--- src/rtl/cpu_pkg.sv ---
// Shared CPU types and constants.
// Fetch-stage state, widths and branch offset helper.
package cpu_pkg;

  localparam int ADDR_W  = 16;
  localparam int INSTR_W = 16;

  localparam logic [ADDR_W-1:0] PC_STEP = ADDR_W'(2);

  typedef enum logic [1:0] {
    IDLE,
    REQ,
    WAIT,
    HOLD
  } fetch_state_t;

  // 10-bit signed word offset -> byte offset
  function automatic logic [ADDR_W-1:0] word_off(
    input logic [9:0] off
  );
    return {{(ADDR_W-11){off[9]}}, off, 1'b0};
  endfunction

endpackage

--- src/rtl/fetch_unit_if.sv ---
// Instruction memory read bus.
// master = fetch stage, slave = memory.
interface fetch_unit_if;
  import cpu_pkg::*;

  logic               mem_rd;
  logic [ADDR_W-1:0]  mem_addr;
  logic [INSTR_W-1:0] mem_rdata;
  logic               mem_ready;

  modport master (
    output mem_rd,
    output mem_addr,
    input  mem_rdata,
    input  mem_ready
  );

  modport slave (
    input  mem_rd,
    input  mem_addr,
    output mem_rdata,
    output mem_ready
  );

endinterface

--- src/rtl/fetch_unit_pc_next.sv ---
// Next-PC adder and priority select.
// branch_en beats en_pc_2 beats plain step.
module pc_next_calc
  import cpu_pkg::*;
(
  input  logic [ADDR_W-1:0] pc,
  input  logic              en_pc_2,
  input  logic              branch_en,
  input  logic [9:0]        pc_offset,
  output logic [ADDR_W-1:0] pc_next
);

  always_comb begin
    pc_next = pc + PC_STEP;
    if (branch_en) begin
      pc_next = pc + PC_STEP + word_off(pc_offset);
    end else if (en_pc_2) begin
      pc_next = pc + PC_STEP + PC_STEP;
    end
  end

endmodule

--- src/rtl/fetch_unit.sv ---
// Instruction fetch stage: owns the PC,
// reads memory and holds the word for decode.
module fetch_unit
  import cpu_pkg::*;
#(
  parameter logic [ADDR_W-1:0] RESET_PC = 16'h0000
) (
  input  logic                clk,
  input  logic                rst,
  input  logic                pc_inc,
  input  logic                en_pc_2,
  input  logic                branch_en,
  input  logic [9:0]          pc_offset,
  fetch_unit_if.master        mem,
  output logic [ADDR_W-1:0]   pc,
  output logic [INSTR_W-1:0]  instruction,
  output logic                inst_valid
);

  localparam logic [ADDR_W-1:0] PC_RST =
    RESET_PC & ~ADDR_W'(1);

  fetch_state_t       state_q, state_d;
  logic [ADDR_W-1:0]  pc_q, pc_d;
  logic [INSTR_W-1:0] instr_q, instr_d;
  logic               valid_q, valid_d;
  logic [ADDR_W-1:0]  pc_next;

  pc_next_calc u_pc_next (
    .pc        (pc_q),
    .en_pc_2   (en_pc_2),
    .branch_en (branch_en),
    .pc_offset (pc_offset),
    .pc_next   (pc_next)
  );

  always_ff @(posedge clk or negedge rst) begin
    if (!rst) begin
      state_q <= IDLE;
      pc_q    <= PC_RST;
      instr_q <= '0;
      valid_q <= 1'b0;
    end else begin
      state_q <= state_d;
      pc_q    <= pc_d;
      instr_q <= instr_d;
      valid_q <= valid_d;
    end
  end

  always_comb begin
    state_d    = state_q;
    pc_d       = pc_q;
    instr_d    = instr_q;
    valid_d    = valid_q;
    mem.mem_rd = 1'b0;
    unique case (state_q)
      IDLE: state_d = REQ;
      REQ, WAIT: begin
        mem.mem_rd = 1'b1;
        if (mem.mem_ready) begin
          instr_d = mem.mem_rdata;
          valid_d = 1'b1;
          state_d = HOLD;
        end else begin
          state_d = WAIT;
        end
      end
      HOLD: begin
        if (pc_inc) begin
          pc_d    = pc_next & ~ADDR_W'(1);
          valid_d = 1'b0;
          state_d = REQ;
        end
      end
      default: state_d = IDLE;
    endcase
  end

  assign mem.mem_addr = pc_q;
  assign pc           = pc_q;
  assign instruction  = instr_q;
  assign inst_valid   = valid_q;

endmodule

--- src/flat_wrapper.sv ---
// flat-port wrapper written by rule: the top's interface ports become plain ports
module fetch_unit_flat import cpu_pkg::*;
#(
  parameter logic [ADDR_W-1:0] RESET_PC = 16'h0000
)
  (clk, rst, pc_inc, en_pc_2, branch_en, pc_offset, pc, instruction, inst_valid, mem_mem_rd, mem_mem_addr, mem_mem_rdata, mem_mem_ready);
  fetch_unit_if mem_i ();
  input  logic clk;
  input  logic rst;
  input  logic pc_inc;
  input  logic en_pc_2;
  input  logic branch_en;
  input  logic [9:0] pc_offset;
  output logic [ADDR_W-1:0] pc;
  output logic [INSTR_W-1:0] instruction;
  output logic inst_valid;
  output wire logic [$bits(mem_i.mem_rd)-1:0] mem_mem_rd;
  output wire logic [$bits(mem_i.mem_addr)-1:0] mem_mem_addr;
  input wire logic [$bits(mem_i.mem_rdata)-1:0] mem_mem_rdata;
  input wire logic [$bits(mem_i.mem_ready)-1:0] mem_mem_ready;
  assign mem_mem_rd = mem_i.mem_rd;
  assign mem_mem_addr = mem_i.mem_addr;
  assign mem_i.mem_rdata = mem_mem_rdata;
  assign mem_i.mem_ready = mem_mem_ready;
  fetch_unit #(.RESET_PC(RESET_PC)) u_core (.clk(clk), .rst(rst), .pc_inc(pc_inc), .en_pc_2(en_pc_2), .branch_en(branch_en), .pc_offset(pc_offset), .mem(mem_i), .pc(pc), .instruction(instruction), .inst_valid(inst_valid));
endmodule
--- config.mk ---
export PLATFORM = asap7
export DESIGN_NAME = fetch_unit_flat
export DESIGN_NICKNAME = d
export VERILOG_FILES = /design/src/rtl/cpu_pkg.sv /design/src/rtl/fetch_unit_if.sv /design/src/rtl/fetch_unit_pc_next.sv /design/src/rtl/fetch_unit.sv /design/src/flat_wrapper.sv
export SDC_FILE = /design/constraint.sdc
export NUM_CORES = 1
export LEC_CHECK = 0
export ABC_CLOCK_PERIOD_IN_PS = 900
export BUFFER_PORTS_ARGS = -buffer_cell BUFx2_ASAP7_75t_R
export CAP_MARGIN = 20
export CORE_UTILIZATION = 40
export CORNER = BC
export DETAILED_ROUTE_END_ITERATION = 6
export PLACE_DENSITY = 0.61
export SYNTH_ARGS = -nofsm -noshare
export SYNTH_HDL_FRONTEND = slang
export SYNTH_SLANG_ARGS = --single-unit
export TNS_END_PERCENT = 100
--- constraint.sdc ---
# times in ps, capacitances in fF
create_clock -name clk -period 900 [get_ports clk]
set_input_delay 135 -clock clk [delete_from_list [all_inputs] [get_ports clk]]
set_output_delay 135 -clock clk [all_outputs]
set_load 5 [all_outputs]
--- asap7_excerpts/config.mk ---
# From asap7/config.mk (excerpt)
# The design's config.mk overrides what is set with ?=.
export DONT_USE_CELLS          = *x1p*_ASAP7* *xp*_ASAP7*
export DONT_USE_CELLS          += SDF* ICG*
export MIN_ROUTING_LAYER       ?= M2
export MIN_CLK_ROUTING_LAYER   ?= M4
export MAX_ROUTING_LAYER       ?= M7
--- asap7_excerpts/tech.lef ---
# From asap7/lef/asap7_tech_1x_201209.lef (excerpt)
LAYER M2
  TYPE ROUTING ;
  DIRECTION HORIZONTAL ;
  WIDTH 0.018 ;
  PITCH 0.045 0.036 ;
END M2
LAYER M3
  TYPE ROUTING ;
  DIRECTION VERTICAL ;
  PITCH 0.036 ;
  WIDTH 0.018 ;
END M3
LAYER M4
  TYPE ROUTING ;
  DIRECTION HORIZONTAL ;
  PITCH 0.048 ;
  WIDTH 0.024 ;
END M4
LAYER M5
  TYPE ROUTING ;
  DIRECTION VERTICAL ;
  PITCH 0.048 ;
  WIDTH 0.024 ;
END M5
LAYER M6
  TYPE ROUTING ;
  DIRECTION HORIZONTAL ;
  PITCH 0.064 ;
  WIDTH 0.032 ;
END M6
LAYER M7
  TYPE ROUTING ;
  DIRECTION VERTICAL ;
  PITCH 0.064 ;
  WIDTH 0.032 ;
  TYPE ROUTING ;
  DIRECTION VERTICAL ;
END M7
# From asap7/lef/asap7sc7p5t_28_R_1x_220121a.lef (excerpt)
SITE asap7sc7p5t
  CLASS CORE ;
  SIZE 0.054 BY 0.270 ;
END asap7sc7p5t
--- asap7_excerpts/setRC.tcl ---
# From asap7/setRC.tcl (excerpt)
# Resistance in kohm and capacitance in fF, per um of wire. Final timing uses extracted values instead.
set_layer_rc -layer M2 -resistance 4.62311E-02 -capacitance 1.84542E-01
set_layer_rc -layer M3 -resistance 3.63251E-02 -capacitance 1.53955E-01
set_layer_rc -layer M4 -resistance 2.03083E-02 -capacitance 1.89434E-01
set_layer_rc -layer M5 -resistance 1.93005E-02 -capacitance 1.71593E-01
set_layer_rc -layer M6 -resistance 1.18619E-02 -capacitance 1.76146E-01
set_layer_rc -layer M7 -resistance 1.25311E-02 -capacitance 1.47030E-01
set_wire_rc -signal -resistance 3.23151E-02 -capacitance 1.73323E-01
set_wire_rc -clock -resistance 5.13971E-02 -capacitance 1.44549E-01
--- asap7_excerpts/cells.lib ---
/* Excerpt of the cell library that the flow read, with its values unchanged. Cells: for some kinds
   of gate, the type with the most instances after synthesis. It also covers part of the worst setup
   path after layout. Some of that path's arcs have their delay table, in full. Where several tables
   fit an arc's edges, the slowest sets its delay; tables that set no delay on this path are left
   out. Units and nominal conditions, the same in each file, are given once. Other cells, attributes
   and tables are omitted. */
/* asap7/lib/NLDM/asap7sc7p5t_AO_RVT_FF_nldm_211120.lib.gz */
library (asap7sc7p5t_AO_RVT_FF_nldm_211120) {
  delay_model : table_lookup;
  capacitive_load_unit (1,ff);
  leakage_power_unit : "1pW";
  time_unit : "1ps";
  voltage_unit : "1V";
  nom_temperature : 0;
  nom_voltage : 0.77;
  operating_conditions (PVT_0P77V_0C) {
    process : 1;
    temperature : 0;
    voltage : 0.77;
  }
  lu_table_template (delay_template_7x7_x1) {
    variable_1 : input_net_transition;
    variable_2 : total_output_net_capacitance;
  }
  cell (AO32x1_ASAP7_75t_R) {
    area : 0.11664;
    pin (Y) {
      direction : output;
      function : "(A1 * A2 * A3) + (B1 * B2)";
      timing () {
        related_pin : "A1";
        timing_sense : positive_unate;
        timing_type : combinational;
        when : "(A2 * A3 * B1 * !B2)";
        cell_fall (delay_template_7x7_x1) {
          index_1 ("5, 10, 20, 40, 80, 160, 320");
          index_2 ("0.72, 1.44, 2.88, 5.76, 11.52, 23.04, 46.08");
          values ( \
            "19.0594, 21.4752, 25.5219, 32.6921, 46.241, 72.9245, 126.167", \
            "20.1212, 22.5202, 26.5851, 33.7685, 47.3109, 73.9946, 127.242", \
            "22.2745, 24.6839, 28.7364, 35.9166, 49.4626, 76.1512, 129.395", \
            "25.8378, 28.3334, 32.4713, 39.7954, 53.3526, 80.054, 133.298", \
            "31.3692, 34.0293, 38.3003, 45.7077, 59.4273, 86.2026, 139.462", \
            "39.832, 42.6847, 47.2211, 54.7977, 68.5807, 95.3954, 148.819", \
            "52.8135, 55.9548, 60.9936, 68.9786, 83.1343, 110.038, 163.505" \
          );
        }
      }
    }
    pin (A1) {
      direction : input;
      capacitance : 0.555933;
      rise_capacitance : 0.551033;
      fall_capacitance : 0.555933;
    }
    pin (A2) {
      direction : input;
      capacitance : 0.469737;
      rise_capacitance : 0.469737;
      fall_capacitance : 0.466388;
    }
    pin (A3) {
      direction : input;
      capacitance : 0.517448;
      rise_capacitance : 0.517448;
      fall_capacitance : 0.513832;
    }
    pin (B1) {
      direction : input;
      capacitance : 0.485909;
      rise_capacitance : 0.485159;
      fall_capacitance : 0.485909;
    }
    pin (B2) {
      direction : input;
      capacitance : 0.443089;
      rise_capacitance : 0.443089;
      fall_capacitance : 0.437955;
    }
  }
}
/* asap7/lib/NLDM/asap7sc7p5t_INVBUF_RVT_FF_nldm_220122.lib.gz */
library (asap7sc7p5t_INVBUF_RVT_FF_nldm_211120) {
  cell (INVx1_ASAP7_75t_R) {
    area : 0.04374;
    leakage_power () {
      value : 32.6162;
    }
    pin (Y) {
      direction : output;
      function : "!A";
    }
    pin (A) {
      direction : input;
      capacitance : 0.683716;
      rise_capacitance : 0.683678;
      fall_capacitance : 0.683716;
    }
  }
}
/* asap7/lib/NLDM/asap7sc7p5t_SIMPLE_RVT_FF_nldm_211120.lib.gz */
library (asap7sc7p5t_SIMPLE_RVT_FF_nldm_250407) {
  lu_table_template (delay_template_7x7) {
    variable_1 : input_net_transition;
    variable_2 : total_output_net_capacitance;
  }
  cell (AND4x1_ASAP7_75t_R) {
    area : 0.10206;
    pin (Y) {
      direction : output;
      function : "(A * B * C * D)";
      timing () {
        related_pin : "C";
        timing_sense : positive_unate;
        timing_type : combinational;
        cell_fall (delay_template_7x7) {
          index_1 ("5, 10, 20, 40, 80, 160, 320");
          index_2 ("0.72, 1.44, 2.88, 5.76, 11.52, 23.04, 46.08");
          values ( \
            "11.5467, 13.4994, 17.0254, 23.7901, 37.1451, 63.7872, 117.007", \
            "13.2282, 15.187, 18.7223, 25.4877, 38.8496, 65.4955, 118.718", \
            "16.1292, 18.114, 21.6733, 28.4533, 41.8214, 68.4542, 121.647", \
            "20.1537, 22.2116, 25.8396, 32.6803, 46.0816, 72.7236, 125.953", \
            "25.5857, 27.7904, 31.5001, 38.3532, 51.7649, 78.452, 131.662", \
            "32.793, 35.2449, 39.1874, 46.1142, 59.4887, 86.1596, 139.462", \
            "42.475, 45.3423, 49.6971, 56.8679, 70.3069, 97.0774, 150.309" \
          );
        }
      }
    }
    pin (A) {
      direction : input;
      capacitance : 0.65759;
      rise_capacitance : 0.656388;
      fall_capacitance : 0.65759;
    }
    pin (B) {
      direction : input;
      capacitance : 0.613859;
      rise_capacitance : 0.613859;
      fall_capacitance : 0.603316;
    }
    pin (C) {
      direction : input;
      capacitance : 0.612111;
      rise_capacitance : 0.612111;
      fall_capacitance : 0.600632;
    }
    pin (D) {
      direction : input;
      capacitance : 0.630056;
      rise_capacitance : 0.630056;
      fall_capacitance : 0.617848;
    }
  }
  cell (NOR3x1_ASAP7_75t_R) {
    area : 0.16038;
    pin (Y) {
      direction : output;
      function : "(!A * !B * !C)";
      timing () {
        related_pin : "A";
        timing_sense : negative_unate;
        timing_type : combinational;
        cell_rise (delay_template_7x7) {
          index_1 ("5, 10, 20, 40, 80, 160, 320");
          index_2 ("0.72, 1.44, 2.88, 5.76, 11.52, 23.04, 46.08");
          values ( \
            "6.5491, 8.56408, 12.4378, 19.9998, 34.9844, 64.8903, 124.518", \
            "7.87921, 9.92119, 13.8058, 21.4021, 36.4334, 66.3029, 125.986", \
            "9.55968, 12.2477, 16.7024, 24.3232, 39.3542, 69.2684, 128.99", \
            "11.7696, 15.2238, 20.8781, 30.1026, 45.3081, 75.283, 134.99", \
            "14.5459, 18.9811, 26.3959, 38.2301, 56.8136, 87.3586, 147.068", \
            "18.1054, 23.7526, 33.2829, 48.5728, 72.8269, 110.281, 171.413", \
            "22.2067, 29.6078, 41.7849, 61.4368, 92.863, 141.954, 217.339" \
          );
        }
      }
    }
    pin (A) {
      direction : input;
      capacitance : 1.43523;
      rise_capacitance : 1.43523;
      fall_capacitance : 1.43052;
    }
    pin (B) {
      direction : input;
      capacitance : 1.39649;
      rise_capacitance : 1.34722;
      fall_capacitance : 1.39649;
    }
    pin (C) {
      direction : input;
      capacitance : 1.3572;
      rise_capacitance : 1.30257;
      fall_capacitance : 1.3572;
    }
  }
  cell (XNOR2x2_ASAP7_75t_R) {
    area : 0.16038;
    cell_leakage_power : 154.365;
    leakage_power () {
      value : 154.365;
    }
    pin (Y) {
      direction : output;
      function : "(A * B) + (!A * !B)";
    }
    pin (A) {
      direction : input;
      capacitance : 1.08224;
      rise_capacitance : 1.07583;
      fall_capacitance : 1.08224;
    }
    pin (B) {
      direction : input;
      capacitance : 1.01434;
      rise_capacitance : 1.01434;
      fall_capacitance : 0.918217;
    }
  }
}
/* asap7/lib/NLDM/asap7sc7p5t_SEQ_RVT_FF_nldm_220123.lib */
library (asap7sc7p5t_SEQ_RVT_FF_nldm_220123) {
  cell (DFFASRHQNx1_ASAP7_75t_R) {
    area : 0.37908;
    leakage_power () {
      value : 190.671;
    }
    pin (QN) {
      direction : output;
      function : "IQN";
    }
    pin (CLK) {
      direction : input;
      capacitance : 0.503152;
      rise_capacitance : 0.503152;
      fall_capacitance : 0.502958;
    }
    pin (D) {
      direction : input;
      capacitance : 0.623429;
      rise_capacitance : 0.623429;
      fall_capacitance : 0.620511;
    }
    pin (RESETN) {
      direction : input;
      capacitance : 0.802909;
      rise_capacitance : 0.802909;
      fall_capacitance : 0.800303;
    }
    pin (SETN) {
      direction : input;
      capacitance : 1.16446;
      rise_capacitance : 1.16211;
      fall_capacitance : 1.16446;
    }
    ff (IQN,IQNN) {
      clear : "!SETN";
      clocked_on : "CLK";
      next_state : "!D";
      preset : "!RESETN";
    }
  }
}
# Use of the excerpt's cells after synthesis
synth_cell_usage:
  columns: ["cell_type", "count", "area_um2"]
  rows:
  - ["INVx1", 48, 2.100]
  - ["XNOR2x2", 36, 5.774]
  - ["DFFASRHQNx1", 34, 12.889]
  - ["AO32x1", 6, 0.700]
  - ["AND4x1", 4, 0.408]
  - ["NOR3x1", 2, 0.321]
  - ["other types (37)", 257, 26.477]
  - ["all cells", 387, 48.668]

# Slew, load and delay along the final worst setup path
# Loads are pin plus wire capacitance. Wire resistance can move a delay away from a plain table lookup.
layout_path_start:
  kind: "reg2reg"
  launch_clock_arrival_ps: 40.0
layout_path_arcs:
  columns: ["cell_type", "pins", "edges", "input_wire_delay_ps", "in_slew_ps", "output_load_fF", "cell_delay_ps", "t_out_ps"]
  rows:
  - ["DFFASRHQNx1", "CLK to QN", "rise to fall", 0.0, 14.9, 10.59, 71.1, 111.1]
  - ["OR4x1", "A to Y", "fall to fall", 2.3, 68.4, 15.84, 73.3, 186.8]
  - ["NOR3x1", "A to Y", "fall to rise", 5.0, 91.6, 7.21, 44.2, 236.0]
  - ["NOR2x1", "B to Y", "rise to fall", 0.8, 66.0, 8.17, 40.5, 277.3]
  - ["AND4x1", "C to Y", "fall to fall", 0.8, 55.7, 0.66, 22.1, 300.2]
  - ["OA211x2", "A2 to Y", "fall to fall", 0.0, 7.1, 1.41, 22.7, 322.9]
  - ["AO32x1", "A1 to Y", "fall to fall", 0.1, 11.0, 1.59, 23.1, 346.1]
  - ["AO32x1", "B1 to Y", "fall to fall", 0.3, 13.1, 1.79, 26.1, 372.6]
  - ["XNOR2x1", "B to Y", "fall to fall", 0.1, 14.2, 0.64, 15.5, 388.2]
  - ["OA211x2", "A2 to Y", "fall to fall", 0.1, 9.2, 0.68, 21.9, 410.1]
layout_path_end:
  arrival_time_ps: 410.1
  t_required_ps: 937.5
  setup_slack_ps: 527.4

==> impl_metrics.tcl <==
set metrics [dict create \
    cts_num_sinks 34 \
    totalWireLength_mm 1.04 \
    grt_overflow 0 \
    p_sw_mw 0.285 \
    layout_commonest_cell "BUFx2" \
    grt_setup_unrepaired "false" \
    crit_path_start_kind "register" \
    clockBufferDepth 2 \
    hold_class "register to register" \
    max-vdd-ir-drop_mv 4.73 \
    diodes 0 \
    dieWidth_um 13.0 \
    synth_seq_cells 34 \
    arrival_ps 410 \
    holdPathEnd "u_core.inst_valid$_DFFE_PN0P_" \
    route.detailed.drc 0 \
    holdPathStages 2 \
    required_ps 938 \
    grt_pass1_wl_mm 1.62 \
    cts_tree "done" \
    end_kind "register" \
    fin_nets 504 \
    status "completed" \
    maxCapViolCount 0 \
    synthSimpleGateAreaFrac 0.223 \
    synth-xor-area-share 0.146 \
    synthCells 387 \
    rrSetupSlack_ps 527 \
    pwr-share-clk 0.077 \
    intPower_mw 0.334 \
    synth_top_area_frac 0.265 \
    synthAdderAreaFrac 0.0138 \
    yosys.area.top_type "DFFASRHQNx1" \
    grt_pass1_vias 3337 \
    layout-drive-gt1-share 0.400 \
    r2r-start "u_core.mem.mem_addr[1]$_DFFE_PN0P_" \
    synth_comb_area_leader "compound AO/OA/AOI/OAI gates" \
    max_stage_delay_ps 73 \
    finalPower_mw 0.619 \
    syn_avg_cell_area_um2 0.126 \
    sw_frac_of_total 0.460 \
    path_max_fanout 15 \
    fmax_mhz 2680 \
    vias 3723 \
    dp_hpwl_um 803 \
    fp.dieH_um 13.0 \
    htree_levels 2 \
    worstSetupPathType "register to register" \
    insertion_delay_ps 41 \
    grt_max_degree 35 \
    hold_buffers 0 \
    worstHoldStart "u_core.inst_valid$_DFFE_PN0P_" \
    io_buffers 79 \
    drt_first_pass_iters 3 \
    wl_per_cell_um 1.89 \
    worst_pin_slew_ps 120 \
    synth_seq_area_share 0.265 \
    die_area_um2 170 \
    numCtsBuffers 5 \
    finalSetupTns_ps 0 \
    setup_viol 0 \
    timing.rr.end "u_core.mem.mem_addr[15]$_DFFE_PN0P_" \
    grt_usage 0.0741 \
    cts_setup_buffers 0 \
    hold_violations 0 \
    syn_area_um2 48.7 \
    drv_slew 0 \
    dr.first_iter.drc_count 95 \
    crit_buf_inv 0 \
    ant_nets 0 \
    yosysWarnings 1 \
    power_frac_comb 0.697 \
    async_flop_share 1.00 \
    place_congestion 0.508 \
    synth_top_flop_cell "DFFASRHQNx1" \
    cpLargestDelayFamily "simple AND/OR/NAND/NOR gates" \
    ff2ff_path_depth 9 \
    finalCritPeriodShare 0.414 \
    synth.distinct_cells 43 \
    cts_root_buf "BUFx4" \
    layout_common_cells "BUFx2 (79), INVx1 (48), XNOR2x2 (36)" \
    rows 40 \
    fin_worst_skew_ps 2.39 \
    pwr_density_cell_nw_per_um2 11100 \
    fin_crit_ps 373 \
    start_util 0.411 \
    area_growth_pct 14.8 \
    critical_path.slowest_cell "OR4x1" \
    max-slew-margin-rel 0.626 \
    io_pins 82 \
    p_leak_nw 30.9 \
    crit_chain "OR4x1 > NOR3x1 > NOR2x1 > AND4x1 > OA211x2 > AO32x1 > AO32x1 > XNOR2x1 > OA211x2" \
    clkTransAtPathRegs_ps 17 \
    routed_via_density 6.77 \
    synth_area_leaders "DFFASRHQNx1 (26%), XNOR2x2 (12%), AO21x1 (6.1%), NOR2x1 (4.9%), INVx1 (4.3%)" \
    core_um2 118 \
    pwr-share-seq 0.226 \
    synth-compound-area-share 0.238 \
    cts-resized-gates 0 \
    n_fill_cell 633 \
]
## sequential cells by signal, indices dropped and copies added, names as in the netlist
register and cells:
u_core.instruction 16, u_core.inst_valid 1, u_core.mem.mem_addr 15, u_core.state_q 2
## logic make-up after synthesis
logic type / Yosys count
AND/OR/NAND/NOR: 117
buffers and inverters: 85
AO/OA/AOI/OAI: 101
flip-flops: 34
adder cells (fa/ha/maj): 4
other: 2
XOR/XNOR: 44
## power by group through the flow
| stage | clock, mW | combinational (mW) | sequential, mW |
|---|---|---|---|
| 6_report | 0.0479 | 0.431 | 0.140 |
| 5_1_grt | 0.0500 | 0.449 | 0.143 |
| 4_1_cts | 0.0482 | 0.433 | 0.140 |
| 3_5_place_dp | 0 | 0.432 | 0.141 |
| 3_3_place_gp | 0 | 0.430 | 0.141 |
| 2_1_floorplan | 0 | 0.399 | 0.123 |
## through the flow
| step | std cells | setup WS, ps | utilization | area (µm²) | hold WS [ps] |
|---|---|---|---|---|---|
| 2_1_floorplan | 421 | 545 | - | 50.2 | 50.9 |
| 3_5_place_dp | 543 | 514 | 0.464 | 54.9 | 47.8 |
| 5_1_grt | 550 | 514 | 0.472 | 55.9 | 51.0 |
| 3_3_place_gp | 543 | 518 | 0.464 | 54.9 | 47.6 |
| 6_report | 550 | 527 | 0.472 | 55.9 | 48.0 |
| 4_1_cts | 550 | 530 | 0.472 | 55.9 | 48.3 |
## final cells by class
| type | count | area [µm²] | area share |
|---|---|---|---|
| Multi-Input combinational cell | 266 | 30.2 | 0.541 |
| Sequential cell | 34 | 12.9 | 0.231 |
| Timing Repair Buffer | 79 | 5.76 | 0.103 |
| Tap cell | 80 | 2.33 | 0.0418 |
| Inverter | 48 | 2.10 | 0.0376 |
| Tie cell | 36 | 1.57 | 0.0282 |
| Clock buffer | 7 | 0.977 | 0.0175 |
## metal layers
metal	track usage	wire length [µm]	vias to the layer above
M7	0	0	-
M6	0	0	0
M5	0.0171	32	0
M4	0.0208	102	45
M3	0.136	464	220
M2	0.190	440	2046
M1	-	-	1412
## how the worst max path moves through the flow
stage                                        from                                  end  slack [ps]  cells past startpoint
2_1_floorplan                        pc_offset[1]  u_core.mem.mem_addr[12]$_DFFE_PN0P_         545                     11
3_3_place_gp                         pc_offset[0]  u_core.mem.mem_addr[12]$_DFFE_PN0P_         518                     12
3_5_place_dp                         pc_offset[0]  u_core.mem.mem_addr[12]$_DFFE_PN0P_         514                     12
4_1_cts        u_core.mem.mem_addr[1]$_DFFE_PN0P_  u_core.mem.mem_addr[15]$_DFFE_PN0P_         530                      9
5_1_grt        u_core.mem.mem_addr[1]$_DFFE_PN0P_  u_core.mem.mem_addr[15]$_DFFE_PN0P_         514                      9
6_report       u_core.mem.mem_addr[1]$_DFFE_PN0P_  u_core.mem.mem_addr[15]$_DFFE_PN0P_         527                      9
## worst min-delay path: cells and delay by family (launching register included)
| kind | cells | cell delay [ps] |
|---|---|---|
| AO/OA/AOI/OAI | 1 | 15 |
| buffers and inverters | 1 | 7 |
| flip-flops | 1 | 39 |
## synthesized netlist by cell type, types with 10 or more instances
library cell	number
INVx1	48
XNOR2x2	36
AO21x1	34
DFFASRHQNx1	34
BUFx2	27
NOR2x1	27
NAND2x1	21
OR3x1	16
OA211x2	15
AND2x2	14
OA21x2	14
OAI21x1	10
Note: power is estimated with default switching activity, not from simulation.
